This design was run with modified .lib files in place of the original ASAP7 PDK's. Gate delays, capacitances and power were changed (see the excerpt below), so these are not the results of the original ASAP7. The PDK's .lef, .gds and wire RC files are unchanged.

==> src/rtl/buyruk_hizalama_kuyrugu.sv <==
// Second fetch stage: packs L1I fetch blocks into a 16-bit parcel queue and hands
// realigned RV32IC instructions to decode, dropping responses made stale by a flush.
`timescale 1ns/1ps
module buyruk_hizalama_kuyrugu #(
  parameter int PS_BIT          = 32,
  parameter int OBEK_BIT        = 64,
  parameter int KUYRUK_DERINLIK = 8,
  parameter int MAKS_BEKLEYEN   = 4
) (
  input  logic                               clk_i,
  input  logic                               rstn_i,
  output logic                               g1_istek_hazir_o,
  input  logic                               g1_istek_yapildi_i,
  input  logic [OBEK_BIT-1:0]                l1b_obek_i,
  input  logic [PS_BIT-1:0]                  l1b_obek_ps_i,
  input  logic                               l1b_gecerli_i,
  output logic                               l1b_hazir_o,
  output logic [31:0]                        coz_buyruk_o,
  output logic [PS_BIT-1:0]                  coz_buyruk_ps_o,
  output logic                               coz_buyruk_rvc_o,
  output logic                               coz_gecerli_o,
  input  logic                               coz_hazir_i,
  input  logic                               cek_bosalt_i,
  output logic [$clog2(KUYRUK_DERINLIK):0]   kuyruk_doluluk_o
);

  localparam int P     = OBEK_BIT / 16;
  localparam int OFF_W = $clog2(P);
  localparam int PTR_W = $clog2(KUYRUK_DERINLIK);
  localparam int CNT_W = PTR_W + 1;
  localparam int BEK_W = $clog2(MAKS_BEKLEYEN + 1);

  logic [15:0]       kuyruk_r [KUYRUK_DERINLIK];
  logic [PTR_W-1:0]  yaz_r, oku_r;
  logic [CNT_W-1:0]  doluluk_r;
  logic [PS_BIT-1:0] bas_ps_r;
  logic [BEK_W-1:0]  bekleyen_r, atilacak_r;

  logic              kabul, tut, bas_rvc, bas_tam, yukle;
  logic [OFF_W-1:0]  off;
  logic [15:0]       p0, p1;
  logic [CNT_W-1:0]  yazilan, cekilen;

  // A block is kept only when no stale response is pending and no flush is in progress.
  assign kabul   = l1b_gecerli_i && l1b_hazir_o;
  assign tut     = kabul && (atilacak_r == '0) && !cek_bosalt_i;
  assign off     = l1b_obek_ps_i[OFF_W:1];
  assign yazilan = tut ? CNT_W'(P - int'(off)) : '0;

  assign p0      = kuyruk_r[oku_r];
  assign p1      = kuyruk_r[oku_r + PTR_W'(1)];
  assign bas_rvc = (p0[1:0] != 2'b11);
  assign bas_tam = bas_rvc ? (doluluk_r >= CNT_W'(1)) : (doluluk_r >= CNT_W'(2));
  assign yukle   = (!coz_gecerli_o || coz_hazir_i) && bas_tam && !cek_bosalt_i;
  assign cekilen = !yukle ? '0 : (bas_rvc ? CNT_W'(1) : CNT_W'(2));

  // Credit reserves a full block of room for every outstanding response that will be kept.
  assign g1_istek_hazir_o = (bekleyen_r < BEK_W'(MAKS_BEKLEYEN)) &&
                            ((int'(doluluk_r) + (int'(bekleyen_r) - int'(atilacak_r) + 1) * P)
                             <= KUYRUK_DERINLIK);
  assign l1b_hazir_o      = (bekleyen_r != '0);
  assign kuyruk_doluluk_o = doluluk_r;

  // NOTE: the parcel storage is reset too; it is small, and a defined reset image keeps
  // every head decode deterministic right after reset.
  always_ff @(posedge clk_i or negedge rstn_i) begin
    if (!rstn_i) begin
      for (int i = 0; i < KUYRUK_DERINLIK; i++) kuyruk_r[i] <= '0;
    end else if (tut) begin
      for (int j = 0; j < P; j++)
        if (j >= int'(off)) kuyruk_r[yaz_r + PTR_W'(j - int'(off))] <= l1b_obek_i[16*j +: 16];
    end
  end

  // NOTE: all state here uses non-blocking assignments so every branch reads the
  // pre-edge values of the counters and pointers, independent of statement order.
  always_ff @(posedge clk_i or negedge rstn_i) begin
    if (!rstn_i) begin
      yaz_r            <= '0;
      oku_r            <= '0;
      doluluk_r        <= '0;
      bas_ps_r         <= '0;
      bekleyen_r       <= '0;
      atilacak_r       <= '0;
      coz_gecerli_o    <= 1'b0;
      coz_buyruk_o     <= '0;
      coz_buyruk_ps_o  <= '0;
      coz_buyruk_rvc_o <= 1'b0;
    end else begin
      if (cek_bosalt_i) begin
        yaz_r     <= '0;
        oku_r     <= '0;
        doluluk_r <= '0;
      end else begin
        yaz_r     <= yaz_r + yazilan[PTR_W-1:0];
        oku_r     <= oku_r + cekilen[PTR_W-1:0];
        doluluk_r <= doluluk_r + yazilan - cekilen;
      end

      // An empty queue cannot pop, so the two updates never collide.
      if (tut && doluluk_r == '0)
        bas_ps_r <= l1b_obek_ps_i;
      else if (yukle)
        bas_ps_r <= bas_ps_r + (bas_rvc ? PS_BIT'(2) : PS_BIT'(4));

      if (cek_bosalt_i) begin
        atilacak_r <= bekleyen_r - BEK_W'(kabul);
        bekleyen_r <= bekleyen_r - BEK_W'(kabul) + BEK_W'(g1_istek_yapildi_i);
      end else begin
        bekleyen_r <= bekleyen_r + BEK_W'(g1_istek_yapildi_i) - BEK_W'(kabul);
        if (kabul && atilacak_r != '0) atilacak_r <= atilacak_r - BEK_W'(1);
      end

      if (cek_bosalt_i) begin
        coz_gecerli_o <= 1'b0;
      end else if (yukle) begin
        coz_gecerli_o    <= 1'b1;
        coz_buyruk_o     <= bas_rvc ? {16'h0000, p0} : {p1, p0};
        coz_buyruk_ps_o  <= bas_ps_r;
        coz_buyruk_rvc_o <= bas_rvc;
      end else if (coz_hazir_i) begin
        coz_gecerli_o <= 1'b0;
      end
    end
  end

  a_istek_kredisi: assert property (@(posedge clk_i) disable iff (!rstn_i)
                                    g1_istek_yapildi_i |-> g1_istek_hazir_o);

endmodule

==> config.mk <==
export PLATFORM = asap7
export DESIGN_NAME = buyruk_hizalama_kuyrugu
export DESIGN_NICKNAME = d
export VERILOG_FILES = /design/src/rtl/buyruk_hizalama_kuyrugu.sv
export SDC_FILE = /design/constraint.sdc
export NUM_CORES = 1
export LEC_CHECK = 0
export BUFFER_PORTS_ARGS = -buffer_cell BUFx2_ASAP7_75t_R
export CAP_MARGIN = 0
export CORE_MARGIN = 1
export CORE_UTILIZATION = 30
export CORNER = WC
export DETAILED_ROUTE_END_ITERATION = 6
export GPL_ROUTABILITY_DRIVEN = 0
export PLACE_DENSITY = 0.53
export SLEW_MARGIN = 40
export SYNTH_ARGS = -nofsm -noshare
export SYNTH_HDL_FRONTEND = slang
export SYNTH_SLANG_ARGS = --single-unit
export WC_NLDM_LIB_FILES = /design/modified/asap7sc7p5t_AO_RVT_SS_nldm_211120.lib /design/modified/asap7sc7p5t_INVBUF_RVT_SS_nldm_220122.lib /design/modified/asap7sc7p5t_OA_RVT_SS_nldm_211120.lib /design/modified/asap7sc7p5t_SIMPLE_RVT_SS_nldm_211120.lib /design/modified/asap7sc7p5t_SEQ_RVT_SS_nldm_220123.lib
==> constraint.sdc <==
# times in ps, capacitances in fF
create_clock -name clk_i -period 1590 [get_ports clk_i]
set_clock_uncertainty 15 [all_clocks]
set_input_delay 318 -clock clk_i [delete_from_list [all_inputs] [get_ports clk_i]]
set_output_delay 318 -clock clk_i [all_outputs]
set_load 0.5 [all_outputs]
==> asap7_excerpts/config.mk <==
# From asap7/config.mk (excerpt)
# A value set with ?= is a default, which the design's own settings replace.
export DONT_USE_CELLS          = *x1p*_ASAP7* *xp*_ASAP7*
export DONT_USE_CELLS          += SDF* ICG*
export MIN_ROUTING_LAYER       ?= M2
export MIN_CLK_ROUTING_LAYER   ?= M4
export MAX_ROUTING_LAYER       ?= M7
==> asap7_excerpts/tech.lef <==
# From asap7/lef/asap7_tech_1x_201209.lef (excerpt)
LAYER M1
  TYPE ROUTING ;
  DIRECTION VERTICAL ;
  PITCH 0.036 ;
  WIDTH 0.018 ;
END M1
LAYER M2
  TYPE ROUTING ;
  DIRECTION HORIZONTAL ;
  WIDTH 0.018 ;
  PITCH 0.045 0.036 ;
END M2
LAYER M3
  TYPE ROUTING ;
  DIRECTION VERTICAL ;
  PITCH 0.036 ;
  WIDTH 0.018 ;
END M3
LAYER M4
  TYPE ROUTING ;
  DIRECTION HORIZONTAL ;
  PITCH 0.048 ;
  WIDTH 0.024 ;
END M4
LAYER M5
  TYPE ROUTING ;
  DIRECTION VERTICAL ;
  PITCH 0.048 ;
  WIDTH 0.024 ;
END M5
LAYER M6
  TYPE ROUTING ;
  DIRECTION HORIZONTAL ;
  PITCH 0.064 ;
  WIDTH 0.032 ;
END M6
LAYER M7
  TYPE ROUTING ;
  DIRECTION VERTICAL ;
  PITCH 0.064 ;
  WIDTH 0.032 ;
  TYPE ROUTING ;
  DIRECTION VERTICAL ;
END M7
# From asap7/lef/asap7sc7p5t_28_R_1x_220121a.lef (excerpt)
SITE asap7sc7p5t
  CLASS CORE ;
  SIZE 0.054 BY 0.270 ;
END asap7sc7p5t
==> asap7_excerpts/setRC.tcl <==
# From asap7/setRC.tcl (excerpt)
# kohm/um and fF/um, for estimates until the routed wires are extracted.
set_layer_rc -layer M2 -resistance 4.62311E-02 -capacitance 1.84542E-01
set_layer_rc -layer M3 -resistance 3.63251E-02 -capacitance 1.53955E-01
set_layer_rc -layer M4 -resistance 2.03083E-02 -capacitance 1.89434E-01
set_layer_rc -layer M5 -resistance 1.93005E-02 -capacitance 1.71593E-01
set_layer_rc -layer M6 -resistance 1.18619E-02 -capacitance 1.76146E-01
set_layer_rc -layer M7 -resistance 1.25311E-02 -capacitance 1.47030E-01
set_wire_rc -signal -resistance 3.23151E-02 -capacitance 1.73323E-01
set_wire_rc -clock -resistance 5.13971E-02 -capacitance 1.44549E-01
==> asap7_excerpts/modified/cells.lib <==
/* modified .lib: these are not the original PDK's values */
/* An excerpt, not the whole library; the values are the modified ones that the flow read. It holds,
   for a selection of cell families, the type with the most instances after synthesis (run 1). Some
   cells of the worst setup path after layout (run 1) are included. Some of that path's arcs have
   their delay table, with only the index points near the path's slews and loads. Where several
   tables fit an arc's edges, the slowest sets its delay; tables that set no delay on this path are
   left out. Further tables are examples, with their first few index points only. Units and nominal
   conditions, the same in each file, are given once. Other cells, attributes and tables are
   omitted. */
/* /design/modified/asap7sc7p5t_AO_RVT_SS_nldm_211120.lib (modified) */
library (asap7sc7p5t_AO_RVT_SS_nldm_211120) {
  delay_model : table_lookup;
  capacitive_load_unit (1,ff);
  leakage_power_unit : "1pW";
  time_unit : "1ps";
  voltage_unit : "1V";
  nom_voltage : 0.63;
  lu_table_template (delay_template_7x7_x1) {
    variable_1 : input_net_transition;
    variable_2 : total_output_net_capacitance;
  }
  power_lut_template (power_template_7x7_x1) {
    variable_1 : input_transition_time;
    variable_2 : total_output_net_capacitance;
  }
  cell (AO21x1_ASAP7_75t_R) {
    area : 0.08748;
    leakage_power () {
      value : 1611.53;
    }
    pin (Y) {
      direction : output;
      function : "(A1 * A2) + (B)";
      timing () {
        related_pin : "A1";
        timing_sense : positive_unate;
        timing_type : combinational;
        cell_rise (delay_template_7x7_x1) {
          index_1 ("5, 10");
          index_2 ("0.72, 1.44");
          values ( \
            "30.4177, 36.8904", \
            "31.9743, 38.4508" \
          );
        }
      }
      internal_power () {
        related_pin : "B";
        when : "(!A1 * !A2)";
        rise_power (power_template_7x7_x1) {
          index_1 ("5, 10, 20");
          index_2 ("0.72, 1.44");
          values ( \
            "0.0511918, 0.0528711", \
            "0.0497089, 0.0514532", \
            "0.0469825, 0.0485259" \
          );
        }
      }
    }
    pin (A1) {
      direction : input;
      capacitance : 0.524796;
    }
    pin (A2) {
      direction : input;
      capacitance : 0.538817;
    }
    pin (B) {
      direction : input;
      capacitance : 0.539724;
    }
  }
}
/* /design/modified/asap7sc7p5t_INVBUF_RVT_SS_nldm_220122.lib (modified) */
library (asap7sc7p5t_INVBUF_RVT_SS_nldm_211120) {
  lu_table_template (delay_template_7x7_x1) {
    variable_1 : input_net_transition;
    variable_2 : total_output_net_capacitance;
  }
  cell (BUFx2_ASAP7_75t_R) {
    area : 0.0729;
    leakage_power () {
      value : 1867.04;
    }
    pin (Y) {
      direction : output;
      function : "A";
    }
    pin (A) {
      direction : input;
      capacitance : 0.48624;
    }
  }
  cell (BUFx3_ASAP7_75t_R) {
    area : 0.08748;
    pin (Y) {
      direction : output;
      function : "A";
      timing () {
        related_pin : "A";
        timing_sense : positive_unate;
        timing_type : combinational;
        cell_fall (delay_template_7x7_x1) {
          index_1 ("20, 40");
          index_2 ("2.88, 5.76");
          values ( \
            "41.8454, 48.913", \
            "50.5041, 57.5984" \
          );
        }
      }
    }
    pin (A) {
      direction : input;
      capacitance : 0.564199;
    }
  }
  cell (INVx1_ASAP7_75t_R) {
    area : 0.04374;
    leakage_power () {
      value : 537.44;
    }
    pin (Y) {
      direction : output;
      function : "!A";
      timing () {
        related_pin : "A";
        timing_sense : negative_unate;
        timing_type : combinational;
        cell_rise (delay_template_7x7_x1) {
          index_1 ("20, 40, 80");
          index_2 ("0.72, 1.44, 2.88, 5.76");
          values ( \
            "17.4915, 23.0331, 33.7129, 54.8589", \
            "23.1929, 30.8501, 42.4417, 63.6488", \
            "30.7394, 41.4017, 57.4126, 81.1193" \
          );
        }
      }
    }
    pin (A) {
      direction : input;
      capacitance : 0.572978;
    }
  }
}
/* /design/modified/asap7sc7p5t_OA_RVT_SS_nldm_211120.lib (modified) */
library (asap7sc7p5t_OA_RVT_SS_nldm_211120) {
  lu_table_template (delay_template_7x7_x1) {
    variable_1 : input_net_transition;
    variable_2 : total_output_net_capacitance;
  }
  power_lut_template (power_template_7x7_x1) {
    variable_1 : input_transition_time;
    variable_2 : total_output_net_capacitance;
  }
  cell (OA21x2_ASAP7_75t_R) {
    area : 0.10206;
    leakage_power () {
      value : 1572.28;
    }
    pin (Y) {
      direction : output;
      function : "(A1 * B) + (A2 * B)";
      timing () {
        related_pin : "A2";
        timing_sense : positive_unate;
        timing_type : combinational;
        cell_rise (delay_template_7x7_x1) {
          index_1 ("20, 40");
          index_2 ("1.44, 2.88, 5.76");
          values ( \
            "31.6704, 36.9566, 46.2513", \
            "37.4848, 42.7481, 52.0128" \
          );
        }
      }
      internal_power () {
        related_pin : "B";
        when : "(!A1 * A2)";
        rise_power (power_template_7x7_x1) {
          index_1 ("5, 10, 20");
          index_2 ("1.44, 2.88, 5.76");
          values ( \
            "0.10324, 0.107776, 0.112001", \
            "0.101796, 0.106172, 0.11047", \
            "0.0993563, 0.103318, 0.107611" \
          );
        }
      }
    }
    pin (A1) {
      direction : input;
      capacitance : 0.574566;
    }
    pin (A2) {
      direction : input;
      capacitance : 0.608075;
    }
    pin (B) {
      direction : input;
      capacitance : 0.595401;
    }
  }
}
/* /design/modified/asap7sc7p5t_SIMPLE_RVT_SS_nldm_211120.lib (modified) */
library (asap7sc7p5t_SIMPLE_RVT_SS_nldm_211120) {
  lu_table_template (delay_template_7x7_x1) {
    variable_1 : input_net_transition;
    variable_2 : total_output_net_capacitance;
  }
  cell (AND2x2_ASAP7_75t_R) {
    area : 0.08748;
    pin (Y) {
      direction : output;
      function : "(A * B)";
      timing () {
        related_pin : "B";
        timing_sense : positive_unate;
        timing_type : combinational;
        cell_rise (delay_template_7x7_x1) {
          index_1 ("40, 80, 160, 320");
          index_2 ("1.44, 2.88");
          values ( \
            "65.7796, 75.2605", \
            "81.2592, 91.02", \
            "102.541, 112.696", \
            "129.977, 141.268" \
          );
        }
      }
    }
    pin (A) {
      direction : input;
      capacitance : 0.371422;
    }
    pin (B) {
      direction : input;
      capacitance : 0.407022;
    }
  }
  cell (AND3x1_ASAP7_75t_R) {
    area : 0.08748;
    leakage_power () {
      value : 1703.81;
    }
    pin (Y) {
      direction : output;
      function : "(A * B * C)";
    }
    pin (A) {
      direction : input;
      capacitance : 0.455394;
    }
    pin (B) {
      direction : input;
      capacitance : 0.42424;
    }
    pin (C) {
      direction : input;
      capacitance : 0.423585;
    }
  }
  cell (FAx1_ASAP7_75t_R) {
    area : 0.20412;
    leakage_power () {
      value : 2328;
    }
    pin (CON) {
      direction : output;
      function : "(!A * !B) + (!A * !CI) + (!B * !CI)";
      timing () {
        related_pin : "B";
        timing_sense : negative_unate;
        timing_type : combinational;
        when : "(!A * CI)";
        cell_rise (delay_template_7x7_x1) {
          index_1 ("40, 80");
          index_2 ("0.72, 1.44");
          values ( \
            "61.0778, 75.2352", \
            "77.6698, 93.8717" \
          );
        }
      }
    }
    pin (SN) {
      direction : output;
      function : "(A * B * !CI) + (A * !B * CI) + (!A * B * CI) + (!A * !B * !CI)";
    }
    pin (A) {
      direction : input;
      capacitance : 2.11859;
    }
    pin (B) {
      direction : input;
      capacitance : 2.31811;
    }
    pin (CI) {
      direction : input;
      capacitance : 1.75909;
    }
  }
  cell (NAND2x1_ASAP7_75t_R) {
    area : 0.08748;
    leakage_power () {
      value : 1142.29;
    }
    pin (Y) {
      direction : output;
      function : "(!A) + (!B)";
    }
    pin (A) {
      direction : input;
      capacitance : 1.01739;
    }
    pin (B) {
      direction : input;
      capacitance : 1.01689;
    }
  }
  cell (NAND3x2_ASAP7_75t_R) {
    area : 0.2916;
    pin (Y) {
      direction : output;
      function : "(!A) + (!B) + (!C)";
      timing () {
        related_pin : "B";
        timing_sense : negative_unate;
        timing_type : combinational;
        cell_rise (delay_template_7x7_x1) {
          index_1 ("20, 40, 80");
          index_2 ("2.88, 5.76");
          values ( \
            "44.1198, 59.2659", \
            "55.6165, 70.3358", \
            "75.1226, 93.5905" \
          );
        }
      }
    }
    pin (A) {
      direction : input;
      capacitance : 2.71396;
    }
    pin (B) {
      direction : input;
      capacitance : 2.6502;
    }
    pin (C) {
      direction : input;
      capacitance : 2.4269;
    }
  }
  cell (NOR2x1_ASAP7_75t_R) {
    area : 0.08748;
    leakage_power () {
      value : 852.094;
    }
    pin (Y) {
      direction : output;
      function : "(!A * !B)";
      timing () {
        related_pin : "A";
        timing_sense : negative_unate;
        timing_type : combinational;
        cell_rise (delay_template_7x7_x1) {
          index_1 ("5, 10");
          index_2 ("0.72, 1.44, 2.88");
          values ( \
            "13.8053, 18.4089, 27.5156", \
            "15.421, 20.0588, 29.2029" \
          );
        }
      }
    }
    pin (A) {
      direction : input;
      capacitance : 0.78037;
    }
    pin (B) {
      direction : input;
      capacitance : 0.793193;
    }
  }
  cell (OR3x1_ASAP7_75t_R) {
    area : 0.08748;
    leakage_power () {
      value : 745.079;
    }
    pin (Y) {
      direction : output;
      function : "(A) + (B) + (C)";
    }
    pin (A) {
      direction : input;
      capacitance : 0.626064;
    }
    pin (B) {
      direction : input;
      capacitance : 0.582429;
    }
    pin (C) {
      direction : input;
      capacitance : 0.583023;
    }
  }
  cell (OR4x1_ASAP7_75t_R) {
    area : 0.10206;
    pin (Y) {
      direction : output;
      function : "(A) + (B) + (C) + (D)";
      timing () {
        related_pin : "D";
        timing_sense : positive_unate;
        timing_type : combinational;
        cell_fall (delay_template_7x7_x1) {
          index_1 ("40, 80, 160");
          index_2 ("1.44, 2.88");
          values ( \
            "109.363, 125.301", \
            "118.152, 134.148", \
            "129.488, 146.199" \
          );
        }
      }
    }
    pin (A) {
      direction : input;
      capacitance : 0.631546;
    }
    pin (B) {
      direction : input;
      capacitance : 0.581263;
    }
    pin (C) {
      direction : input;
      capacitance : 0.576672;
    }
    pin (D) {
      direction : input;
      capacitance : 0.598438;
    }
  }
  cell (TIEHIx1_ASAP7_75t_R) {
    area : 0.04374;
    leakage_power () {
      value : 1.01567;
    }
    pin (H) {
      direction : output;
      function : "1";
    }
  }
  cell (XNOR2x2_ASAP7_75t_R) {
    area : 0.16038;
    leakage_power () {
      value : 3542.36;
    }
    pin (Y) {
      direction : output;
      function : "(A * B) + (!A * !B)";
    }
    pin (A) {
      direction : input;
      capacitance : 1.00143;
    }
    pin (B) {
      direction : input;
      capacitance : 0.953258;
    }
  }
  cell (XOR2x2_ASAP7_75t_R) {
    area : 0.16038;
    pin (Y) {
      direction : output;
      function : "(A * !B) + (!A * B)";
      timing () {
        related_pin : "A";
        timing_sense : negative_unate;
        timing_type : combinational;
        when : "B";
        cell_rise (delay_template_7x7_x1) {
          index_1 ("40, 80");
          index_2 ("1.44, 2.88");
          values ( \
            "65.1008, 71.7461", \
            "75.026, 81.6664" \
          );
        }
      }
    }
    pin (A) {
      direction : input;
      capacitance : 0.940453;
    }
    pin (B) {
      direction : input;
      capacitance : 1.00028;
    }
  }
}
/* /design/modified/asap7sc7p5t_SEQ_RVT_SS_nldm_220123.lib (modified) */
library (asap7sc7p5t_SEQ_RVT_SS_nldm_220123) {
  lu_table_template (delay_template_7x7) {
    variable_1 : input_net_transition;
    variable_2 : total_output_net_capacitance;
  }
  power_lut_template (passive_power_template_7x1) {
    variable_1 : input_transition_time;
  }
  cell (DFFASRHQNx1_ASAP7_75t_R) {
    area : 0.37908;
    leakage_power () {
      value : 2963.25;
    }
    pin (QN) {
      direction : output;
      function : "IQN";
      timing () {
        related_pin : "CLK";
        timing_sense : non_unate;
        timing_type : rising_edge;
        cell_fall (delay_template_7x7) {
          index_1 ("20, 40");
          index_2 ("1.44, 2.88");
          values ( \
            "135.226, 155.395", \
            "145.03, 165.213" \
          );
        }
      }
    }
    pin (CLK) {
      direction : input;
      capacitance : 0.394924;
      internal_power () {
        when : "(!D * !RESETN * !SETN * !QN)";
        rise_power (passive_power_template_7x1) {
          index_1 ("5, 10, 20");
          values ( \
            "0.17406, 0.172771, 0.170729" \
          );
        }
      }
    }
    pin (D) {
      direction : input;
      capacitance : 0.480308;
    }
    pin (RESETN) {
      direction : input;
      capacitance : 0.640663;
    }
    pin (SETN) {
      direction : input;
      capacitance : 0.934033;
    }
    ff (IQN,IQNN) {
      clear : "!SETN";
      clocked_on : "CLK";
      next_state : "!D";
      preset : "!RESETN";
    }
  }
}
Results with the modified .lib:
# The excerpt's cells in the synthesized netlist (run 1)
# synth_cells_by_type
lib_cell	n	total_area_um2
AO21x1	277	24.232
DFFASRHQNx1	242	91.737
NAND2x1	210	18.371
OA21x2	200	20.412
INVx1	200	8.748
BUFx2	130	9.477
AND3x1	56	4.899
AND2x2	48	4.199
NOR2x1	40	3.499
OR3x1	20	1.750
BUFx3	18	1.575
OR4x1	14	1.429
XNOR2x2	10	1.604
XOR2x2	10	1.604
FAx1	5	1.021
NAND3x2	1	0.292
TIEHIx1	1	0.044
types not in the excerpt (26)	333	46.364
total	1815	241.255

# Cell delays on the worst setup path of the routed design (run 1)
# Loads are pin plus wire capacitance. Wire resistance can move a delay away from a plain table lookup.
# layout_launch
path_type	register to register
launch_clock_arrival_ps	153.3
# layout_arcs
lib_cell	pins	edge_in_out	input_wire_delay_ps	input_slew_ps	load_cap_fF	cell_delay_ps
DFFASRHQNx1	CLK->QN	rise->fall	0.0	26.2	2.51	153.2
BUFx2	A->Y	fall->fall	0.1	80.6	2.75	69.5
BUFx3	A->Y	fall->fall	0.2	29.8	3.67	47.9
NAND3x2	B->Y	fall->rise	0.2	25.4	3.46	50.1
AND2x2	B->Y	rise->rise	0.2	104.6	2.48	94.9
NAND2x1	B->Y	rise->fall	0.2	47.5	1.64	39.3
OR4x1	D->Y	fall->fall	0.2	53.9	2.55	124.5
OR2x2	A->Y	fall->fall	0.4	66.9	3.11	87.9
FAx1	B->CON	fall->rise	0.1	42.8	0.73	62.4
FAx1	CON->SN	rise->fall	0.0	103.3	0.63	50.1
INVx1	A->Y	fall->rise	0.0	75.6	2.35	50.0
FAx1	B->CON	rise->fall	0.1	61.2	0.80	59.8
INVx1	A->Y	fall->rise	0.1	63.4	2.20	44.4
FAx1	A->CON	rise->fall	0.1	55.1	1.01	54.2
XOR2x2	A->Y	fall->rise	0.1	67.9	1.65	72.9
AND3x1	C->Y	rise->rise	0.1	28.0	0.68	64.9
OA21x2	A2->Y	rise->rise	0.1	37.8	0.57	33.7
# layout_capture
arrival_time_ps	1315.4
required_ps	1685.8
setup_slack_ps	370.4

Results with the modified .lib:
==> results of run 1 <==
## flip-flops by register name, indices dropped and copies added, names as in the netlist
signal and flops:
kuyruk_r 128, bekleyen_r 3, coz_buyruk_ps_o 32, oku_r 3, coz_buyruk_rvc_o 1, atilacak_r 3
coz_gecerli_o 1, yaz_r 3, coz_buyruk_o 32, bas_ps_r 32, kuyruk_doluluk_o 4
## metrics by stage
step / util (%) / hold slack, ps / instances
2_1_floorplan: - / 102 / 2056
3_3_place_gp: 33.4 / 110 / 2384
3_5_place_dp: 33.8 / 114 / 2412
4_1_cts: 34.6 / 114 / 2438
5_1_grt: 35.2 / 120 / 2466
6_report: 35.2 / 113 / 2466
## layer usage
layer  vias up  track usage (%)  routed length [um]  part of all wire (%)
M1        7060                -                   -                     -
M2       11100             22.9                2920                    42
M3        1463             16.0                3100                    44
M4         170             2.42                 764                    11
M5           0             1.89                 232                   3.3
M6           0                0                   0                     0
M7           -                0                   0                     0
## final timing paths
kind / startpoint / endpoint / slack, ps / cells after the start
setup / recovery: bekleyen_r[0] / kuyruk_doluluk_o[3] / 370 / 15
hold / removal: coz_buyruk_o[1] / coz_buyruk_o[1] / 113 / 1
setup reg to reg: bekleyen_r[0] / kuyruk_doluluk_o[3] / 370 / 15
hold reg to reg: coz_buyruk_o[1] / coz_buyruk_o[1] / 113 / 1
max in group asynchronous: rstn_i / kuyruk_r[87] / 1115 / 4
min in group asynchronous: rstn_i / bekleyen_r[2] / 154 / 1
## synth_stat cells, types with 2 or more instances
master,number
XNOR2x2,10
MAJx2,3
AOI211x1,5
OAI22x1,2
NOR2x1,40
OR3x1,20
OA222x2,2
AOI21x1,7
AO22x1,13
AO21x1,277
AO32x1,21
OAI21x1,14
OR4x1,14
AND4x1,13
AO222x2,95
BUFx4f,2
OR5x1,7
DFFASRHQNx1,242
BUFx3,18
XOR2x2,10
NAND2x1,210
AO221x1,42
AND3x1,56
OR2x2,11
INVx1,200
AND2x2,48
FAx1,5
BUFx2,130
NAND2x2,3
OA21x2,200
BUFx6f,2
OA211x2,82
## final cells by class
| cell class | count | area (um^2) |
|---|---|---|
| fillers | 3912 | 515 |
| multi-input cells | 1219 | 129 |
| flip-flops and latches | 242 | 91.7 |
| repair buffers | 275 | 26.0 |
| tie cells | 242 | 10.6 |
| inverters | 201 | 8.84 |
| well taps | 261 | 7.61 |
| clock buffers | 23 | 5.76 |
| clock inverters | 3 | 0.233 |
## cell families (layout without fill, tap and decap cells)
logic type	after synthesis	count (layout)	synth area share, %
AND/OR/NAND/NOR	428	428	16.1
flip-flops	242	242	38.0
XOR/XNOR	20	20	1.33
buffers and inverters	353	502	8.45
AO/OA/AOI/OAI	763	763	35.5
other	1	242	0.0181
adder cells (fa/ha/maj)	8	8	0.586
## critical path: cells and delay by family, from the launching register on
| family | cells | cell delay (ps) |
|---|---|---|
| DFF | 1 | 153 |
| xor gates and xnor gates | 1 | 73 |
| adders and majority gates | 3 | 227 |
| AOI/OAI and AO/OA | 1 | 34 |
| buffers and inverters | 4 | 212 |
| and+or+nand+nor | 6 | 462 |
## power groups by stage
stage / Combinational, W / Sequential [W] / Clock [W]
after CTS: 0.000339 / 0.000211 / 0.000104
after global routing: 0.000366 / 0.000213 / 0.000109
after detailed placement: 0.000338 / 0.000213 / 0
final: 0.000344 / 0.000209 / 0.000102
after global placement: 0.000329 / 0.000213 / 0
after floorplan: 0.000270 / 0.000205 / 0
==> impl_results.md, run 1 <==
* Sum Neg Setup Slack at 0 ps
* Pwr dens at 2340 nW/um^2
* Final worst-path cycle share at 76.7%
* Vias per cell at 8.03
* Syn Area/Cell at 0.133 um^2
* Share of the synthesized area in the top cell type at 38.0%
* Net switching power at 0.000269 W
* CP dominant cell by count: FAx1
* Seq cells post-synth at 242
* Final Total Pwr at 0.000655 W
* Drt first pass iters at 4
* Yosys top cell by area: DFFASRHQNx1
* DPL Wire Length at 5.30 mm
* Clock Path Buffers at 3
* Most frequent cells in the layout: AO21x1 (276), DFFASRHQNx1 (242), TIEHIx1 (242), NAND2x1 (210), OA21x2 (200)
* Crit-path cells: BUFx2 -> BUFx3 -> NAND3x2 -> AND2x2 -> NAND2x1 -> OR4x1 -> OR2x2 -> FAx1 -> INVx1 -> FAx1 -> INVx1 -> FAx1 -> XOR2x2 -> AND3x1 -> OA21x2
* N_diodes at 0
* Async set or reset register ratio after synthesis at 100%
* CP Data Required Time at 1686 ps
* Worst Max-Slew Pin Slew at 185 ps
* Wire per inst at 2.84 um
* Min setup slack post-route at 370 ps
* Crit path max fanout at 5
* CTS buffer count at 17
* # Post-CTS Setup Buffers at 0
* Gate Count Post-Synth at 1815
* Final Critical Period at 1220 ps
* Vias in the first global route at 16700
* Sequential area share after synthesis at 38.0%
* Fraction of layout cells with a size suffix above 1 at 35.1%
* Max Fclk at 0.820 GHz
* GRT Residual Overflow at 0
* Syn Std Cell Area at 241 um^2
* Final Max Slew Viols at 0
* Max IR drop VDD at 0.000802 V
* RSZ-0062 raised after global routing: no
* Die W at 30.4 um
* Row Count at 104
* Post-CTS Resized at 0
* Arrival time worst endpoint at 1315 ps
* Worst min path class: flip-flop to flip-flop
* Cell internal pwr at 0.000383 W
* Commonest non-fill, non-tap cell in the layout: AO21x1
* Synthesis-to-finish area growth at 16.0%
* Startpoint types: flip-flop
* Clock root cell: BUFx8
* Vias post-DR at 19800
* Relative slew slack at 42.1%
* Detailed Route Iter0 Violations at 690
* CP Capture Type: flip-flop
* Placement Setup Slack at 311 ps
* Die H at 30.4 um
* Post-placement cell area at 269 um^2
* Initial core utilization at 30.4%
* Synth warnings at 1
* CTS sink count at 242
* Switching share of power at 41.0%
* Antenna viol nets, final at 0
* TritonCTS clock tree: built
* IO buf count at 173
* Flop pwr share at 31.9%
* First-pass GRT wire length at 10.3 mm
* Ys flop type: DFFASRHQNx1
* H-tree depth at 1
* Post-route DRC at 0
* Logic pwr share at 52.5%
* Clock Latency Late Sink at 154 ps
* Clock power share at 15.6%
* Pleak at 2720 nW
* Cell area after layout at 280 um^2
* Critical setup path kind: flip-flop to flip-flop
* Slowest CP cell: DFFASRHQNx1
* CP max stage delay at 153 ps
* GRT Total Usage at 8.78%
* Clock-pin slew on the worst setup and hold paths at 26 ps
* Count of cell types in the netlist at 43
* Die area at 922 um^2
* Hold Fails Final Rpt at 0
* Fin nets at 2305
* Io pins at 174
* Largest net degree at the start of global routing at 63
* Max-cap violations at 0
* WL final at 7.01 mm
* Cts hold-fix bufs at 0
* Status: completed
* Area of the core at 795 um^2
* Top cells by area, synth: DFFASRHQNx1 (38%), AO21x1 (10%), OA21x2 (8.5%)
* Final setup vio count at 0
Note: power is estimated with default switching activity, not from simulation.
==> inputs of run 2 (changes only) <==
ABC_AREA = 1   (was unset)
PLACE_DENSITY = 0.54   (was 0.53)
clock period = 1010 ps   (was 1590 ps; I/O delays follow)
Results with the modified .lib:
==> run 2 against run 1 <==
Net effect: first-iteration DRC count decreased by 49%; via count is 15% higher; total power up 55%; final area up 25%; sequential power increased by 31%; synthesized area grew 28%; clock power rose by 60%; worst hold slack worse by 90 ps; die area grew 26%; sequential cell count stayed put; critical path type unchanged; critical endpoint unchanged.
==> impl_results.md, run 2 <==
* Die W at 34.1 um
* DPL Wire Length at 6.77 mm
* Most flops, register: kuyruk_r
* Post-route DRC at 0
* Drt first pass iters at 4
* Crit path max fanout at 5
* Pwr dens at 2900 nW/um^2
* Initial core utilization at 30.3%
* Slowest CP cell: DFFASRHQNx1
* CP Data Required Time at 1112 ps
* Max reg flops at 128
* Commonest cells post-synth: NOR2x1 (495), INVx1 (479), OAI21x1 (366), DFFASRHQNx1 (242), AO21x1 (221)
* Seq cells post-synth at 242
* Pleak at 3010 nW
* Final setup vio count at 0
* Largest net degree at the start of global routing at 58
* Worst Max-Slew Pin Slew at 186 ps
* Relative slew slack at 41.9%
* Clock Latency Late Sink at 158 ps
* Synth warnings at 1
* Clock root cell: BUFx8
* TritonCTS clock tree: built
* Min setup slack post-route at 84.8 ps
* Vias post-DR at 22800
* Sum Neg Setup Slack at 0 ps
* Share of the synthesized area in the top cell type at 29.6%
* Most frequent cells in the layout: NOR2x1 (495), INVx1 (475), OAI21x1 (366), DFFASRHQNx1 (242), TIEHIx1 (242)
* First-pass GRT wire length at 12.4 mm
* Critical setup path kind: flip-flop to flip-flop
* WL final at 8.44 mm
* Gate Count Post-Synth at 2559
* N_diodes at 0
* Io pins at 174
* # Post-CTS Setup Buffers at 0
* Detailed Route Iter0 Violations at 355
* Die area at 1160 um^2
* Async set or reset register ratio after synthesis at 100%
* Post-CTS Resized at 0
* Max IR drop VDD at 0.00192 V
* Top cells by area, synth: DFFASRHQNx1 (30%), NOR2x1 (14%), OAI21x1 (14%)
* Antenna viol nets, final at 0
* Wire per inst at 2.58 um
* Fin nets at 3074
* Die H at 34.1 um
* Syn Area/Cell at 0.121 um^2
* Sequential area share after synthesis at 29.6%
* Max Fclk at 1.08 GHz
* CP Capture Type: flip-flop
* RSZ-0062 raised after global routing: no
* Ys flop type: DFFASRHQNx1
* Status: completed
* CP max stage delay at 157 ps
* Clock Path Buffers at 3
* Final Max Slew Viols at 0
* Hold Fails Final Rpt at 0
* Area of the core at 1020 um^2
* Vias in the first global route at 19900
* Final worst-path cycle share at 91.6%
* GRT Total Usage at 8.59%
* Startpoint types: flip-flop
* Cts hold-fix bufs at 0
* Final Critical Period at 925 ps
* Count of cell types in the netlist at 40
* Synthesis-to-finish area growth at 13.2%
* Cell area after layout at 350 um^2
* CP dominant cell by count: NOR2x1
* Max-cap violations at 0
* Placement Setup Slack at 69.6 ps
* GRT Residual Overflow at 0
* Most frequent cell after synthesis: NOR2x1
* H-tree depth at 1
* Commonest non-fill, non-tap cell in the layout: NOR2x1
* Crit-path cells: BUFx3 -> BUFx2 -> INVx3 -> OAI21x1 -> NOR2x1 -> NOR2x1 -> NOR2x1 -> BUFx3 -> NOR2x1 -> INVx1 -> XOR2x2 -> NOR2x1 -> INVx1 -> FAx1 -> INVx1 -> FAx1 -> XNOR2x2 -> OAI21x1 -> AOI21x1
* Post-placement cell area at 342 um^2
* Top cell family by delay on the critical path: buffers and inverters
* Crit path buffers/inverters at 7
* CTS buffer count at 16
* Vias per cell at 6.98
* Clock-pin slew on the worst setup and hold paths at 29 ps
* Fraction of layout cells with a size suffix above 1 at 16.4%
* CTS sink count at 242
* Arrival time worst endpoint at 1027 ps
* Worst min path class: input port to asynchronous set/reset pin
* IO buf count at 173
* Syn Std Cell Area at 309 um^2
* Yosys top cell by area: DFFASRHQNx1
* Row Count at 118
run 2: cell count changes in the layout (fill, tap and decap cells not counted), moves of 95 or more:
cell | before | now
NOR2x1 | 40 | 495
OAI21x1 | 14 | 366
INVx1 | 199 | 475
NOR3x1 | 1 | 188
OA21x2 | 200 | 39
NAND2x1 | 210 | 62
AO222x2 | 95 | 0
run 2: worst paths after layout:
path | cells after the start | slack (ps) | startpoint | to
setup / recovery | 19 | 85 | oku_r[0] | kuyruk_doluluk_o[3]
hold / removal | 1 | 23 | rstn_i | coz_buyruk_o[5]
setup reg to reg | 19 | 85 | oku_r[0] | kuyruk_doluluk_o[3]
hold reg to reg | 1 | 94 | coz_buyruk_o[28] | coz_buyruk_o[28]
max in group asynchronous | 5 | 655 | rstn_i | kuyruk_r[90]
min in group clk_i | 3 | 59 | l1b_obek_ps_i[27] | bas_ps_r[27]
run 2: per-layer routing:
layer / up-vias / global-route usage, % / wire (um)
M1: 8785 / - / -
M2: 13000 / 22.8 / 3850
M3: 996 / 16.2 / 3790
M4: 103 / 2.04 / 668
M5: 0 / 0.995 / 128
M6: 0 / 0 / 0
M7: - / 0 / 0
run 2: power breakdown:
| group | total [W] | internal [W] | switching (W) | leakage, nW |
|---|---|---|---|---|
| logic | 0.000579 | 0.000193 | 0.000383 | 2540 |
| clock network | 0.000163 | 0.0000830 | 0.0000795 | 124 |
| registers | 0.000273 | 0.000227 | 0.0000461 | 349 |
| total | 0.00101 | 0.000503 | 0.000509 | 3010 |
run 2: final cells by class:
type | instances | area (um^2)
clock buffer | 20 | 5.44
tie | 242 | 10.6
tap | 296 | 8.63
inverter | 504 | 22.6
sequential | 242 | 91.7
fill | 5292 | 672
multi-input combinational | 1668 | 183
timing repair buffer | 293 | 26.9
clock inverter | 8 | 0.875
run 2: cells by family (layout without fill, tap and decap cells):
group	Yosys count	after routing	share of synthesized area, %
flip-flops	242	242	29.6
AO/OA/AOI/OAI	806	806	29.2
XOR/XNOR	26	26	1.35
other	1	242	0.0141
buffers and inverters	648	825	11.0
adder cells (fa/ha/maj)	5	5	0.330
AND/OR/NAND/NOR	831	831	28.4
run 2: stage by stage:
stage | power [W] | hold slack, ps | util, % | cells
detailed placement | 0.000854 | 96.3 | 33.4 | 3234
global route | 0.00107 | 10.3 | 34.3 | 3273
floorplan | 0.000731 | 91.2 | - | 2800
global placement | 0.000847 | 96.3 | 33.3 | 3224
finish | 0.00101 | 23.0 | 34.3 | 3273
CTS | 0.00102 | 27.7 | 34.1 | 3262
==> inputs of run 3 (changes only) <==
CORE_UTILIZATION = 25   (was 30)
PLACE_DENSITY = 0.48   (was 0.54)
Results with the modified .lib:
==> run 3 against run 2 <==
Net effect: worst setup slack worse by 6.7 ps; combinational power is 3.5% higher; sequential cell count stayed put; via count is 1.0% higher; clock-buffer cell count is 1 higher; sequential share of layout area is 0.30 points lower; clock power is 6% higher; sequential power hardly changed; die area is 19% higher; worst hold slack better by 27 ps; largest cell class unchanged; global-route usage is 0.86 points lower.
==> impl_results.md, run 3 (synthesis results as in run 2) <==
* Io pins at 174
* Clock root cell: BUFx8
* CTS sink count at 242
* Worst min path class: input port to asynchronous set/reset pin
* Fraction of layout cells with a size suffix above 1 at 16.6%
* Vias per cell at 6.97
* Clock Path Buffers at 3
* GRT Total Usage at 7.73%
* Vias post-DR at 23100
* WL final at 9.09 mm
* CP Data Required Time at 1116 ps
* Detailed Route Iter0 Violations at 323
* Final worst-path cycle share at 92.3%
* M2 Usage GRT at 20.3%
* Cts hold-fix bufs at 0
* DPL Wire Length at 7.24 mm
* Pleak at 3090 nW
* CTS buffer count at 17
* Arrival time worst endpoint at 1038 ps
* TritonCTS clock tree: built
* Clock-pin slew on the worst setup and hold paths at 29 ps
* M3 global-route usage at 14.7%
* Die area at 1380 um^2
* Max Fclk at 1.07 GHz
* Area of the core at 1220 um^2
* H-tree depth at 1
* First-pass GRT wire length at 13.1 mm
* Crit path max fanout at 14
* Most frequent cells in the layout: NOR2x1 (495), INVx1 (475), OAI21x1 (366), DFFASRHQNx1 (242), TIEHIx1 (242)
* Final setup vio count at 0
* IO buf count at 173
* Clock Latency Late Sink at 164 ps
* Die H at 37.2 um
* Status: completed
* Pwr dens at 2950 nW/um^2
* Antenna viol nets, final at 0
* Final Max Slew Viols at 0
* Initial core utilization at 25.3%
* Most flops, register: kuyruk_r
* Post-route DRC at 0
* Vias in the first global route at 19800
* Routed M4 length at 625 um
* RSZ-0062 raised after global routing: no
* GRT Residual Overflow at 0
* Util after Layout at 29.0%
* Wire per inst at 2.75 um
* Synthesis-to-finish area growth at 14.5%
* WL M3 at 4.14 mm
* Routed M2 length at 4.19 mm
* # Post-CTS Setup Buffers at 0
* N_diodes at 0
* Max IR drop VDD at 0.000959 V
* Drt first pass iters at 3
* Row Count at 129
* Largest net degree at the start of global routing at 65
* Fin nets at 3081
* Relative slew slack at 44.0%
* Setup crit start: oku_r[1]
* M4 Use GR at 1.88%
* Critical setup path kind: flip-flop to flip-flop
* Reg-to-Reg Start: oku_r[1]
* Startpoint types: flip-flop
* Commonest non-fill, non-tap cell in the layout: NOR2x1
* Sum Neg Setup Slack at 0 ps
* Final Critical Period at 932 ps
* Max reg flops at 128
* Post-CTS Resized at 0
* Hold Fails Final Rpt at 0
* Worst Max-Slew Pin Slew at 179 ps
* Max-cap violations at 0
* CP Capture Type: flip-flop
* Global routing's busiest layer: M2
* Die W at 37.2 um
run 3: final timing paths:
kind	to	slack (ps)	cells after the start
hold / removal	kuyruk_r[6]	50	2
setup reg to reg	kuyruk_doluluk_o[3]	78	19
setup / recovery	kuyruk_doluluk_o[3]	78	19
min in group clk_i	bas_ps_r[26]	53	3
max in group asynchronous	kuyruk_r[72]	679	5
hold reg to reg	coz_buyruk_o[21]	95	1
run 3: final cells by class:
class	instances	area, um^2
clock buffer	21	5.69
clock inverter	9	1.30
fill	5956	868
inverter	504	22.6
multi-input combinational	1668	183
sequential	242	91.7
tap	323	9.42
tie	242	10.6
timing repair buffer	299	29.4
run 3: metal layers:
| metal | up-vias | share of wire, % |
|---|---|---|
| M1 | 8800 | - |
| M2 | 13300 | 46 |
| M3 | 912 | 46 |
| M4 | 107 | 6.9 |
| M5 | 0 | 1.4 |
| M6 | 0 | 0 |
| M7 | - | 0 |
run 3: report_power, final:
group | switching (W) | leakage, nW | internal [W]
logic | 0.000390 | 2610 | 0.000206
clock network | 0.0000851 | 132 | 0.0000870
registers | 0.0000459 | 349 | 0.000227
run 3: critical path, cell delays in order (launching register included):
cell         delay (ps)
DFFASRHQNx1         133
BUFx6f               65
INVx3                44
NOR2x1               25
NOR2x1               29
NOR3x1               29
NOR2x1               26
NOR2x1               22
BUFx3                49
NOR2x1               29
INVx1                40
XOR2x2               56
NOR2x1               21
INVx1                29
FAx1                 52
INVx1                42
FAx1                 66
XNOR2x2              69
OAI21x1              17
AOI21x1              28
run 3: through the flow:
stage,cells,area (um^2),power [W],worst slack [ps],hold slack [ps]
floorplan,2800,320,0.000731,4.28,91.2
global placement,3249,341,0.000853,50.6,97.0
detailed placement,3264,343,0.000863,63.5,97.2
CTS,3294,350,0.00104,64.0,27.3
global route,3308,354,0.00110,16.5,36.8
finish,3308,354,0.00104,78.1,50.1
